## src/rtl/axi_dma_burst_splitter.sv

```systemverilog
// axi_dma_burst_splitter: splits one DMA command into AXI address bursts bounded by MAX_BURST_LEN and 4 KB pages; define AXI_DMA_SPLITTER_STATS_EN for burst statistics
module axi_dma_burst_splitter #(
    parameter int ADDR_WD       = 32,
    parameter int DATA_WD       = 64,
    parameter int MAX_BURST_LEN = 256,
    parameter int USE_DST       = 0
) (
    input  logic               clk,
    input  logic               rst,
    input  logic               cmd_valid,
    output logic               cmd_ready,
    input  logic [ADDR_WD-1:0] cmd_src_addr,
    input  logic [ADDR_WD-1:0] cmd_dst_addr,
    input  logic [1:0]         cmd_burst,
    input  logic [ADDR_WD-1:0] cmd_len,
    input  logic [2:0]         cmd_size,
    output logic               ax_valid,
    input  logic               ax_ready,
    output logic [ADDR_WD-1:0] ax_addr,
    output logic [7:0]         ax_len,
    output logic [2:0]         ax_size,
    output logic [1:0]         ax_burst,
    output logic               done,
    output logic               err
`ifdef AXI_DMA_SPLITTER_STATS_EN
    ,
    output logic [15:0]        burst_cnt,
    output logic [15:0]        last_cmd_bursts
`endif
);
    typedef enum logic [1:0] {IDLE, CHECK, CALC, ISSUE} state_t;
    localparam int MAX_SIZE  = $clog2(DATA_WD / 8);
    localparam int CAP_FIXED = MAX_BURST_LEN < 16 ? MAX_BURST_LEN : 16;
    state_t state, state_nxt;
    logic [ADDR_WD-1:0] addr, rem, aligned;
    logic [2:0]  size_q;
    logic [1:0]  burst_q;
    logic [12:0] beats, beats_c, bnd, cap, lim;
    logic        bad, last, hs;
    assign cmd_ready = state == IDLE && !rst;
    assign ax_valid  = state == ISSUE;
    assign hs        = ax_valid && ax_ready;
    assign ax_size   = size_q;
    assign ax_burst  = burst_q;
    assign aligned   = addr & ~((ADDR_WD'(1) << size_q) - ADDR_WD'(1));
    assign bnd       = (13'd4096 - {1'b0, aligned[11:0]}) >> size_q;
    assign cap       = burst_q == 2'd1 ? 13'(MAX_BURST_LEN) : 13'(CAP_FIXED);
    assign lim       = (burst_q == 2'd1 && bnd < cap) ? bnd : cap;
    assign beats_c   = rem < ADDR_WD'(lim) ? rem[12:0] : lim;
    assign bad       = burst_q[1] || size_q > 3'(MAX_SIZE);
    assign last      = rem == ADDR_WD'(beats);
    // state register
    always_ff @(posedge clk) begin
        if (rst) state <= IDLE;
        else     state <= state_nxt;
    end
    // next-state: accept, validate, size a burst, hold it until accepted
    always_comb begin
        state_nxt = state;
        case (state)
            IDLE:    state_nxt = cmd_valid ? CHECK : IDLE;
            CHECK:   state_nxt = (bad || rem == '0) ? IDLE : CALC;
            CALC:    state_nxt = ISSUE;
            ISSUE:   state_nxt = hs ? (last ? IDLE : CALC) : ISSUE;
            default: state_nxt = IDLE;
        endcase
    end
    // command latch, burst sizing, progress tracking and completion pulses
    always_ff @(posedge clk) begin
        if (rst) begin
            addr    <= '0;
            rem     <= '0;
            size_q  <= '0;
            burst_q <= '0;
            beats   <= '0;
            ax_addr <= '0;
            ax_len  <= '0;
            done    <= 1'b0;
            err     <= 1'b0;
        end else begin
            done <= 1'b0;
            err  <= 1'b0;
            case (state)
                IDLE: if (cmd_valid) begin
                    addr    <= USE_DST != 0 ? cmd_dst_addr : cmd_src_addr;
                    rem     <= cmd_len;
                    size_q  <= cmd_size;
                    burst_q <= cmd_burst;
                end
                CHECK: begin
                    done <= bad || rem == '0;
                    err  <= bad;
                end
                CALC: begin
                    ax_addr <= addr;
                    ax_len  <= 8'(beats_c - 13'd1);
                    beats   <= beats_c;
                end
                ISSUE: if (hs) begin
                    rem  <= rem - ADDR_WD'(beats);
                    addr <= burst_q == 2'd1 ? aligned + (ADDR_WD'(beats) << size_q) : addr;
                    done <= last;
                end
                default: ;
            endcase
        end
    end
`ifdef AXI_DMA_SPLITTER_STATS_EN
    logic [15:0] cmd_bursts;
    // saturating handshake counters; per-command count published with done
    always_ff @(posedge clk) begin
        if (rst) begin
            burst_cnt       <= '0;
            cmd_bursts      <= '0;
            last_cmd_bursts <= '0;
        end else begin
            if (hs && burst_cnt != 16'hFFFF) burst_cnt <= burst_cnt + 16'd1;
            if (cmd_valid && cmd_ready) cmd_bursts <= '0;
            else if (hs && cmd_bursts != 16'hFFFF) cmd_bursts <= cmd_bursts + 16'd1;
            if (state == CHECK && (bad || rem == '0)) last_cmd_bursts <= '0;
            else if (hs && last) last_cmd_bursts <= cmd_bursts + 16'd1;
        end
    end
`endif
endmodule

```

## config.mk

```make
export PLATFORM = ihp-sg13g2
export DESIGN_NAME = axi_dma_burst_splitter
export DESIGN_NICKNAME = d
export VERILOG_FILES = /design/src/rtl/axi_dma_burst_splitter.sv
export SDC_FILE = /design/constraint.sdc
export NUM_CORES = 1
export LEC_CHECK = 0
export ABC_CLOCK_PERIOD_IN_PS = 3430
export BUFFER_PORTS_ARGS = -buffer_cell sg13g2_buf_2
export CAP_MARGIN = 20
export CORE_MARGIN = 24
export CORE_UTILIZATION = 59
export DETAILED_ROUTE_END_ITERATION = 8
export GPL_TIMING_DRIVEN = 1
export PLACE_DENSITY_LB_ADDON = 0.2
export SETUP_SLACK_MARGIN = 0.15
export SYNTH_ARGS = -nofsm -noshare
export SYNTH_HDL_FRONTEND = slang
export SYNTH_SLANG_ARGS = --single-unit
```

## constraint.sdc

```tcl
create_clock -name clk -period 3.43 [get_ports clk]
set_input_delay 0.1715 -clock clk [delete_from_list [all_inputs] [get_ports clk]]
set_output_delay 0.1715 -clock clk [all_outputs]
set_load 0.05 [all_outputs]
```

==> results of run 1 <==
-- per-stage QoR --
step                      area (um^2)   util  hold WS, ns
after floorplan                 18600      -        0.271
after global placement          19400  0.659        0.287
after detailed placement        19400  0.660        0.288
after CTS                       21000  0.714      0.00363
after global routing            21200  0.721      0.00532
final                           21200  0.721       0.0155
-- placed cells by master, fill, tap and decap left out, types with 22 or more instances in the layout --
cell type and count:
buf_8 34, a22oi_1 56, a21oi_1 121, tiehi 122
mux2_1 31, buf_2 132, a21o_1 26, xnor2_1 31
nor2b_1 24, and2_1 45, nor4_1 22, buf_1 144
nor2_1 126, o21ai_1 128, nand3_1 51, a221oi_1 48
dfrbpq_1 120, inv_1 55, nand2_1 167, nor3_1 46
-- power by group --
| group | switching [mW] | internal, mW | total (mW) |
|---|---|---|---|
| clock network | 0.586 | 1.39 | 1.97 |
| registers | 0.0892 | 2.07 | 2.16 |
| logic | 0.624 | 0.381 | 1.01 |
| total | 1.30 | 3.84 | 5.14 |
-- final cells by class --
cell class / count / share of cell area
clock inverter: 6 / 0.00154
clock buffer: 49 / 0.0710
timing repair buffer: 281 / 0.110
inverter: 50 / 0.0131
sequential: 122 / 0.282
tie: 122 / 0.0418
multi-input combinational: 1031 / 0.480
-- routing by layer --
metal	up-vias	share of wire	GRT usage
Metal1	5308	-	-
Metal2	4855	0.48	0.295
Metal3	597	0.43	0.182
Metal4	17	0.082	0.0101
Metal5	-	0.0020	0
-- flip-flops by register name, summed over array words and instances (netlist names) --
signal / flops
ax_len: 8
rem: 32
done: 1
ax_addr: 32
ax_burst: 2
err: 1
ax_size: 3
beats: 9
state: 2
addr: 32
-- timing repair --
item / in CTS / in global routing
resized for setup: 1 / 8
endpoints found under the hold margin: 4 / 1
pin swaps: 1 / 13
cloned: 0 / 0
setup buffers: 2 / 18
endpoints found under the setup margin: 8 / 25
hold buffers: 2 / 1
-- worst min-delay path: cells and delay by family --
kind	cells	cell delay, ns
simple gates	1	0.05
compound gates	1	0.06
buf+inv	1	0.06
-- cell families (layout without fill, tap and decap cells) --
family / Yosys count / in the layout / synth area share
other: 1 / 122 / 0.000410
buffers and inverters: 198 / 386 / 0.0885
flip-flops: 122 / 122 / 0.338
XOR/XNOR: 39 / 39 / 0.0320
AND/OR/NAND/NOR: 574 / 574 / 0.279
multiplexers: 36 / 36 / 0.0395
AO/OA/AOI/OAI: 382 / 382 / 0.223
-- worst paths after layout --
path,startpoint,to,depth (start not counted)
setup / recovery,ax_size[1]$_SDFFE_PP0P_,ax_len[7]$_SDFFE_PP0P_,21
hold / removal,cmd_burst[1],ax_burst[1]$_SDFFE_PP0P_,3
setup reg to reg,ax_size[1]$_SDFFE_PP0P_,ax_len[7]$_SDFFE_PP0P_,21
hold reg to reg,ax_addr[7]$_SDFFE_PP0P_,ax_addr[7]$_SDFFE_PP0P_,2
==> summary.txt, run 1 <==
Worst setup path
  • Most used cell, CP: buf_1
  • Cell Chain, Critical Path: buf_1 -> nand2_1 -> buf_1 -> nand2_2 -> nand4_1 -> a22oi_1 -> buf_2 -> nand2_1 -> a221oi_1 -> buf_2 -> o21ai_1 -> a221oi_1 -> buf_1 -> and2_1 -> a22oi_1 -> buf_1 -> buf_1 -> mux2_2 -> inv_4 -> a21oi_1 -> nand3b_1
  • Worst EP arrival: 3.30 ns
  • CP max stage cell: dfrbpq_2
  • Reg2reg setup slack: 0.37 ns
  • CP top delay family: buffers and inverters
  • CP startpoint kind: flip-flop
  • Highest fanout seen on the critical path: 8
  • CP max stage delay: 0.23 ns
  • CP Class: flip-flop to flip-flop
  • Worst Path Buf+Inv: 8
  • Crit. End Element: flip-flop
  • WP data required: 3.67 ns

Floorplan
  • Tapcells: 0
  • Die Span Y: 221 um
  • Area of the die: 0.0489 mm^2
  • Row Count: 45
  • Die Wd: 221 um
  • Core outline area: 0.0294 mm^2
  • Starting Density: 0.602
  • I/O Pins: 154

Finish
  • Non-filler cells, final: 1661
  • Syn-to-layout area delta: 19.8%
  • Antenna cell count: 0
  • Final nets: 1762
  • Reg area: 0.00598 mm^2
  • Fillers: 1481
  • Layout cell share with drive strength beyond 1: 0.122
  • Multi-input logic area: 0.0102 mm^2

Clock network
  • Clock buffer depth: 3
  • CTS tree: built
  • Clock root buffer: buf_8
  • Clock sink count: 122
  • Register clock-pin slew on the reported worst setup and hold paths: 0.03 ns
  • Clock latency on the worst-skew pair: 0.37 ns
  • TritonCTS Buffers: 49
  • H-tree Lvls: 5

Logic synthesis
  • Synth top cells by count: nand2_1 (167), o21ai_1 (128), nor2_1 (126), dfrbpq_1 (122), a21oi_1 (121)
  • Library cells used by synthesis: 39
  • Seq/Total Area, Yosys: 0.338
  • Yosys top cell area share: 0.338
  • Area contributors post-synth: dfrbpq_1 (34%), nand2_1 (6.9%), o21ai_1 (6.6%)
  • Mapped Cells: 1352
  • Main synth FF type: dfrbpq_1
  • Largest area contributor in the netlist: dfrbpq_1
  • Post-synthesis cell area: 0.0177 mm^2
  • Cell with the most instances after synthesis: nand2_1
  • Yosys reg bits: 122
  • Mean Syn Cell Area: 13.1 um^2
  • Ys Warns: 1

Timing
  • FMAX: 0.326 GHz
  • Max-fanout violation count: 1
  • Min cycle time layout: 3.06 ns
  • Hold Violations, Final: 0
  • Worst Skew: 0.00770 ns
  • Fin. max-slew vios: 0
  • Slack of the critical path: 0.365 ns
  • Setup violations, final: 0
  • Final worst-path cycle share: 0.894
  • Setup TNS: 0 ns
  • Worst Max-Slew Pin Slew: 0.393 ns
  • Worst-case headroom to the max-slew limit: 0.843
  • RSZ-0062 raised after global routing: no

Placement
  • Cell count after placement: 1583
  • Dpl hpwl: 34500 um
  • Routability cong.: 0.545
  • Place WS: 0.106 ns
  • Port Buffers: 121

Route
  • Routed length on Metal2: 21500 um
  • Via density: 6.49
  • Drt pass-1 iters: 5
  • DRC errors left: 0
  • Final wirelength: 44500 um
  • Avg WL per Cell: 26.8 um
  • Vias: 10777
  • Routed length on Metal4: 3670 um
  • DRT iter0 DRCs: 834
  • Metal3 Routed Length: 19200 um
  • Antenna-violating nets left: 0

GRT
  • Remaining global-route overflow: 0
  • Vias in the first global route: 10223
  • Initial antenna violation count: 0
  • Total GRT Usage: 0.118
  • Largest net degree at the start of global routing: 17
  • First-pass GRT wire length: 68000 um

Hold path
  • Worst min path class: input pin to flip-flop

Outcome
  • Status: complete, but fails checks
  • Failing checks: max-fanout violations

Power and ir drop
  • Worst vdd ir: 6.13 mV
  • Leakage power: 620 nW
  • Final Power: 5.14 mW
  • Cell Pwr Density: 242 mW/mm^2

Run
  • Max Cap Viol: 0
No activity file was read; power rests on OpenSTA's default activity.
==> run 2, diff against run 1 <==
PLACE_DENSITY = 0.82   (was unset)
PLACE_DENSITY_LB_ADDON = unset   (was 0.2)
==> run 2 against run 1 <==
Compared with the run above: the flow still finishes with violations (max-fanout violations); non-clock buffer count rose by 4; register-to-register slack got worse by 0.04 ns; first-iteration DRC count rose by 0.84%; clock-buffer cell count did not move; cell area rose by 0.48%; die area did not move; critical path depth fell by 1; utilization rose by 0.35 points.
==> summary.txt, run 2 (synthesis gave the netlist of run 1 again) <==
GRT
  • First-pass GRT wire length: 67800 um (-0.25%)
  • Total GRT Usage: 0.118 (-0.000719)
  • Initial antenna violation count: 0 (unchanged)
  • Largest net degree at the start of global routing: 17 (unchanged)
  • Remaining global-route overflow: 0 (unchanged)
  • Vias in the first global route: 10214 (-0.088%)

Worst setup path
  • CP max stage delay: 0.27 ns (+0.04 ns)
  • R2R cell count: 20 (-4.8%)
  • Cell Chain, Critical Path: buf_2 -> buf_2 -> nand2_1 -> buf_1 -> a221oi_1 -> nand3_1 -> a21oi_2 -> mux2_1 -> a221oi_1 -> buf_1 -> nor4_2 -> a221oi_1 -> a221oi_1 -> a22oi_1 -> buf_4 -> buf_1 -> o21ai_1 -> o21ai_1 -> nand2_1 -> a21oi_1
  • CP max stage cell: a221oi_1
  • Highest fanout seen on the critical path: 8 (unchanged)
  • Most used cell, CP: a221oi_1
  • CP Class: flip-flop to flip-flop
  • WP data required: 3.67 ns (about the same)
  • Worst EP arrival: 3.34 ns (+0.04 ns)
  • Crit. End Element: flip-flop
  • RR Startpoint: ax_size[2]$_SDFFE_PP0P_
  • Reg2reg setup slack: 0.32 ns (-0.04 ns)
  • RR Endpoint: ax_len[3]$_SDFFE_PP0P_
  • CP startpoint kind: flip-flop

Floorplan
  • Core outline area: 0.0294 mm^2 (unchanged)
  • Tapcells: 0 (unchanged)
  • Die Span Y: 221 um (unchanged)
  • Row Count: 45 (unchanged)
  • Die Wd: 221 um (unchanged)
  • I/O Pins: 154 (unchanged)
  • Starting Density: 0.602 (unchanged)
  • Area of the die: 0.0489 mm^2 (unchanged)

Finish
  • Antenna cell count: 0 (unchanged)
  • Layout cell share with drive strength beyond 1: 0.121 (-0.000292)
  • Fillers: 1422 (-4.0%)
  • Multi-input logic area: 0.0102 mm^2 (about the same)
  • Largest regs: addr (32), ax_addr (32), rem (32)
  • Final nets: 1766 (+0.23%)
  • Most frequent cells in the layout: nand2_1 (167), buf_1 (137), buf_2 (133), o21ai_1 (128), nor2_1 (126)
  • Syn-to-layout area delta: 20.4%
  • Commonest non-fill, non-tap cell in the layout: nand2_1
  • Reg area: 0.00598 mm^2 (about the same)
  • Finished Cell Area: 0.0213 mm^2 (+0.48%)

Route
  • Routed length on Metal2: 21600 um (about the same)
  • Drt pass-1 iters: 5 (unchanged)
  • Avg WL per Cell: 26.8 um (+0.14%)
  • Metal3 Routed Length: 19200 um (-0.18%)
  • Final wirelength: 44700 um (+0.38%)
  • Antenna-violating nets left: 0 (unchanged)
  • Routed length on Metal4: 3880 um (+5.7%)
  • Via density: 6.54 (+0.74%)
  • Vias: 10883 (+0.98%)
  • DRT iter0 DRCs: 841 (+0.84%)
  • DRC errors left: 0 (unchanged)

Clock network
  • Clock latency on the worst-skew pair: 0.37 ns (about the same)
  • Clock buffer depth: 3 (unchanged)
  • Register clock-pin slew on the reported worst setup and hold paths: 0.02 ns (about the same)
  • Clock sink count: 122 (unchanged)
  • Clock root buffer: buf_8
  • TritonCTS Buffers: 49 (unchanged)
  • CTS tree: built
  • H-tree Lvls: 5 (unchanged)

Timing
  • FMAX: 0.322 GHz (-1.4%)
  • Setup violations, final: 0 (unchanged)
  • Min cycle time layout: 3.11 ns (+0.0423 ns)
  • Worst-case headroom to the max-slew limit: 0.851 (+0.00792)
  • Worst Max-Slew Pin Slew: 0.373 ns (-0.0199 ns)
  • Fin. max-slew vios: 0 (unchanged)
  • Final worst-path cycle share: 0.906 (+0.0123)
  • Worst Skew: 0.0130 ns (+0.00533 ns)
  • Hold Violations, Final: 0 (unchanged)
  • Max-fanout violation count: 1 (unchanged)
  • RSZ-0062 raised after global routing: no
  • Setup TNS: 0 ns (unchanged)

Hold path
  • Worst min path class: input pin to flip-flop
  • WHS Endpoint: addr[28]$_SDFFE_PP0P_
  • Hold depth: 3 (unchanged)
  • Hold Crit Start: cmd_src_addr[28]

Power and ir drop
  • Clock Power Share: 0.382 (-0.002)
  • Int Pwr: 3.83 mW (about the same)
  • Sw frac: 0.250 (-0.00325)
  • Leakage power: 631 nW (+1.7%)
  • Seq pwr share: 0.421 (about the same)
  • Gate power share: 0.196 (about the same)
  • Cell Pwr Density: 240 mW/mm^2 (-0.93%)
  • Worst vdd ir: 3.88 mV (-37%)
  • Switch Pwr: 1.28 mW (-1.7%)

Outcome
  • Failing checks: max-fanout violations
  • Status: complete, but fails checks

Placement
  • Post-DP Area: 0.0193 mm^2 (-0.26%)
  • Dpl hpwl: 34300 um (-0.68%)
  • Routability cong.: 0.542 (-0.42%)
  • Port Buffers: 121 (unchanged)

Run
  • Max Cap Viol: 0 (unchanged)
-- run 2: timing repair --
action / in CTS / in global routing
setup buffers: 0 / 19
hold endpoints to repair: 7 / 6
hold buffers: 7 / 6
endpoints found under the setup margin: 0 / 24
gates resized for setup: 0 / 15
-- run 2: through the flow --
stage                     hold WS [ns]  power [mW]  setup WS [ns]  instances   util
final                           0.0272        5.11          0.323       1665  0.724
after global routing           0.00467        5.30         0.0775       1665  0.724
after CTS                      0.00189        5.06          0.186       1640  0.714
after detailed placement         0.292        3.10          0.232       1578  0.658
after global placement           0.286        3.08          0.335       1578  0.658
after floorplan                  0.271        2.88          0.629       1473      -
-- run 2: per-layer routing --
| metal | global-route usage | part of all wire | vias up |
|---|---|---|---|
| Metal4 | 0.00599 | 0.087 | 11 |
| Metal2 | 0.296 | 0.48 | 4936 |
| Metal5 | 0 | 0.0013 | - |
| Metal1 | - | - | 5323 |
| Metal3 | 0.182 | 0.43 | 613 |
-- run 2: layout make-up --
cell class,count,area share
clock buffer,49,0.0707
timing repair buffer,285,0.115
inverter,50,0.0130
multi-input combinational,1031,0.478
sequential,122,0.281
tie,122,0.0416
clock inverter,6,0.00153
-- run 2: worst max path at each step --
stage / from / to / slack, ns / cells past startpoint
after CTS: ax_size[1]$_SDFFE_PP0P_ / addr[30]$_SDFFE_PP0P_ / 0.19 / 17
after floorplan: ax_size[1]$_SDFFE_PP0P_ / ax_len[5]$_SDFFE_PP0P_ / 0.63 / 17
after global routing: ax_size[2]$_SDFFE_PP0P_ / ax_len[5]$_SDFFE_PP0P_ / 0.08 / 21
after global placement: ax_size[1]$_SDFFE_PP0P_ / addr[30]$_SDFFE_PP0P_ / 0.34 / 17
final: ax_size[2]$_SDFFE_PP0P_ / ax_len[3]$_SDFFE_PP0P_ / 0.32 / 20
after detailed placement: ax_size[1]$_SDFFE_PP0P_ / addr[30]$_SDFFE_PP0P_ / 0.23 / 17
-- run 2: worst max-delay path: cells and delay by family, from the launching register on --
kind / cells / cell delay, ns
AOI/OAI and AO/OA: 9 / 1.27
and+or+nand+nor: 4 / 0.53
DFF: 1 / 0.23
buffers and inverters: 6 / 0.81
muxes: 1 / 0.14
-- run 2: power by group through the flow --
stage	sequential, mW	combinational (mW)	clock (mW)
6_report	2.15	1.00	1.95
5_1_grt	2.16	1.09	2.04
4_1_cts	2.15	0.951	1.96
3_5_place_dp	2.17	0.935	0
3_3_place_gp	2.16	0.914	0
2_1_floorplan	2.15	0.739	0
==> run 3, diff against run 2 <==
MAX_ROUTING_LAYER = Metal4   (was unset)
==> run 3 against run 2 <==
Compared with the run above: the run still ends with max-fanout violations unresolved; combinational power hardly changed; register-to-register slack barely moved; sequential power about the same; worst hold slack worse by 0.0011 ns; clock-buffer cell count did not move; die area unchanged; worst setup slack worse by 0.0021 ns; clock power about the same; critical path type unchanged; critical endpoint unchanged; largest cell class unchanged.
==> summary.txt, run 3 (synthesis gave the netlist of run 1 again) <==
Worst setup path
  • CP Class: flip-flop to flip-flop
  • Crit. End Element: flip-flop
  • Worst EP arrival: 3.35 ns (about the same)
  • Most used cell, CP: buf_1
  • CP startpoint kind: flip-flop
  • WP data required: 3.67 ns (about the same)
  • CP max stage delay: 0.26 ns (about the same)
  • Worst Path Buf+Inv: 5 (-1)
  • CP top delay family: compound AO/OA/AOI/OAI gates
  • CP max stage cell: a221oi_1
  • Highest fanout seen on the critical path: 8 (unchanged)
  • Cell Chain, Critical Path: buf_1 -> buf_1 -> buf_1 -> and2_1 -> o21ai_1 -> and3_1 -> nor4_1 -> or3_1 -> a221oi_1 -> nor4_2 -> a221oi_1 -> a221oi_1 -> a22oi_1 -> buf_4 -> buf_1 -> o21ai_1 -> o21ai_1 -> nand2_1 -> a21oi_1

Timing
  • Max-fanout violation count: 1 (unchanged)
  • Worst-case headroom to the max-slew limit: 0.858 (+0.00660)
  • FMAX: 0.322 GHz (about the same)
  • Hold Violations, Final: 0 (unchanged)
  • Setup violations, final: 0 (unchanged)
  • Setup TNS: 0 ns (unchanged)
  • Worst Max-Slew Pin Slew: 0.357 ns (-0.0166 ns)
  • Final worst-path cycle share: 0.907 (about the same)
  • Fin. max-slew vios: 0 (unchanged)
  • Min cycle time layout: 3.11 ns (+0.00211 ns)
  • Worst Skew: 0.00983 ns (-0.00319 ns)
  • RSZ-0062 raised after global routing: no

Finish
  • Antenna cell count: 0 (unchanged)
  • Commonest non-fill, non-tap cell in the layout: nand2_1
  • Most frequent cells in the layout: nand2_1 (166), buf_1 (136), buf_2 (131), o21ai_1 (128), nor2_1 (126)
  • Final core utilization: 0.724 (about the same)
  • Final nets: 1764 (-0.11%)
  • Non-filler cells, final: 1663 (-0.12%)
  • Syn-to-layout area delta: 20.4% (about the same)
  • Layout cell share with drive strength beyond 1: 0.121 (-0.000455)
  • Largest regs: addr (32), ax_addr (32), rem (32)

Power and ir drop
  • Leakage power: 633 nW (+0.29%)
  • Int Pwr: 3.83 mW (-0.11%)
  • Seq pwr share: 0.421 (about the same)
  • Gate power share: 0.195 (about the same)
  • Worst vdd ir: 4.86 mV (+25%)
  • Switch Pwr: 1.28 mW (+0.23%)
  • Sw frac: 0.250 (+0.000626)
  • Cell Pwr Density: 240 mW/mm^2 (about the same)
  • Clock Power Share: 0.383 (about the same)

Clock network
  • Clock sink count: 122 (unchanged)
  • Register clock-pin slew on the reported worst setup and hold paths: 0.03 ns (about the same)
  • CTS tree: built
  • Clock root buffer: buf_8
  • Clock latency on the worst-skew pair: 0.37 ns (about the same)
  • TritonCTS Buffers: 49 (unchanged)
  • H-tree Lvls: 5 (unchanged)
  • Clock buffer depth: 3 (unchanged)

Route
  • Via density: 6.58 (+0.64%)
  • DRT iter0 DRCs: 776 (-7.7%)
  • Drt pass-1 iters: 5 (unchanged)
  • DRC errors left: 0 (unchanged)
  • Final wirelength: 44500 um (-0.50%)
  • Antenna-violating nets left: 0 (unchanged)
  • Avg WL per Cell: 26.7 um (-0.38%)
  • Vias: 10939 (+0.51%)

Floorplan
  • Row Count: 45 (unchanged)
  • Area of the die: 0.0489 mm^2 (unchanged)
  • Core outline area: 0.0294 mm^2 (unchanged)
  • Die Wd: 221 um (unchanged)
  • I/O Pins: 154 (unchanged)
  • Starting Density: 0.602 (unchanged)
  • Die Span Y: 221 um (unchanged)
  • Tapcells: 0 (unchanged)

GRT
  • Total GRT Usage: 0.163 (+0.0456)
  • Largest net degree at the start of global routing: 17 (unchanged)
  • Most congested layer reported by global routing: Metal2
  • GR Layer Usage Metal2: 0.297 (+0.00109)
  • GRT Metal4 Usage: 0.00590 (-0.0000908)
  • Vias in the first global route: 10245 (+0.30%)
  • Metal3 Usage GRT: 0.182 (about the same)
  • Initial antenna violation count: 0 (unchanged)
  • Remaining global-route overflow: 0 (unchanged)
  • First-pass GRT wire length: 67900 um (+0.17%)

Outcome
  • Failing checks: max-fanout violations
  • Status: complete, but fails checks

Hold path
  • Worst min path class: input pin to flip-flop

Placement
  • Cell count after placement: 1578 (unchanged)
  • Routability cong.: 0.662 (+22%)
  • Port Buffers: 121 (unchanged)
  • Dpl hpwl: 34300 um (unchanged)

Run
  • Max Cap Viol: 0 (unchanged)
==> run 3: power groups by stage <==
stage	clock [mW]	sequential, mW	combinational (mW)
global route	2.04	2.16	1.09
CTS	1.96	2.15	0.951
floorplan	0	2.15	0.739
detailed placement	0	2.17	0.935
finish	1.96	2.15	0.999
global placement	0	2.16	0.914
==> run 3: cell type report <==
cell class | count | area [um^2]
clock buffers | 49 | 1500
fillers | 1417 | 8110
clock inverters | 6 | 32.7
flip-flops and latches | 122 | 5980
repair buffers | 283 | 2440
tie cells | 122 | 885
inverters | 50 | 278
multi-input cells | 1031 | 10200
==> run 3: worst paths after layout <==
check | cells past startpoint | to | slack [ns] | from
setup / recovery | 19 | ax_len[3]$_SDFFE_PP0P_ | 0.32 | ax_size[0]$_SDFFE_PP0P_
hold / removal | 3 | addr[21]$_SDFFE_PP0P_ | 0.03 | cmd_src_addr[21]
setup reg to reg | 19 | ax_len[3]$_SDFFE_PP0P_ | 0.32 | ax_size[0]$_SDFFE_PP0P_
hold reg to reg | 2 | ax_addr[10]$_SDFFE_PP0P_ | 0.29 | ax_addr[10]$_SDFFE_PP0P_
==> run 3: repair_timing <==
action,CTS,global route
hold buffers,7,6
hold endpoints to repair,7,6
endpoints found under the setup margin,0,24
gates resized for setup,0,13
setup buffers,0,17
==> run 3: metal layers <==
metal / routed length, um / part of all wire
Metal5: 0 / 0
Metal4: 3720 / 0.084
Metal3: 19200 / 0.43
Metal2: 21600 / 0.48
==> run 3: per-stage QoR <==
stage	hold WS, ns	instance area [um^2]	power [mW]	worst slack [ns]
global route	0.00521	21300	5.29	0.118
global placement	0.286	19300	3.08	0.335
CTS	0.00189	21000	5.06	0.186
finish	0.0261	21300	5.11	0.321
floorplan	0.271	18600	2.88	0.629
detailed placement	0.292	19300	3.10	0.232
==> run 3: worst register-to-register path, delay by kind of cell (launching register included) <==
kind | cells | stage delay [ns]
AO/OA/AOI/OAI | 8 | 1.01
flip-flops | 1 | 0.24
AND/OR/NAND/NOR | 6 | 0.92
buffers and inverters | 5 | 0.81
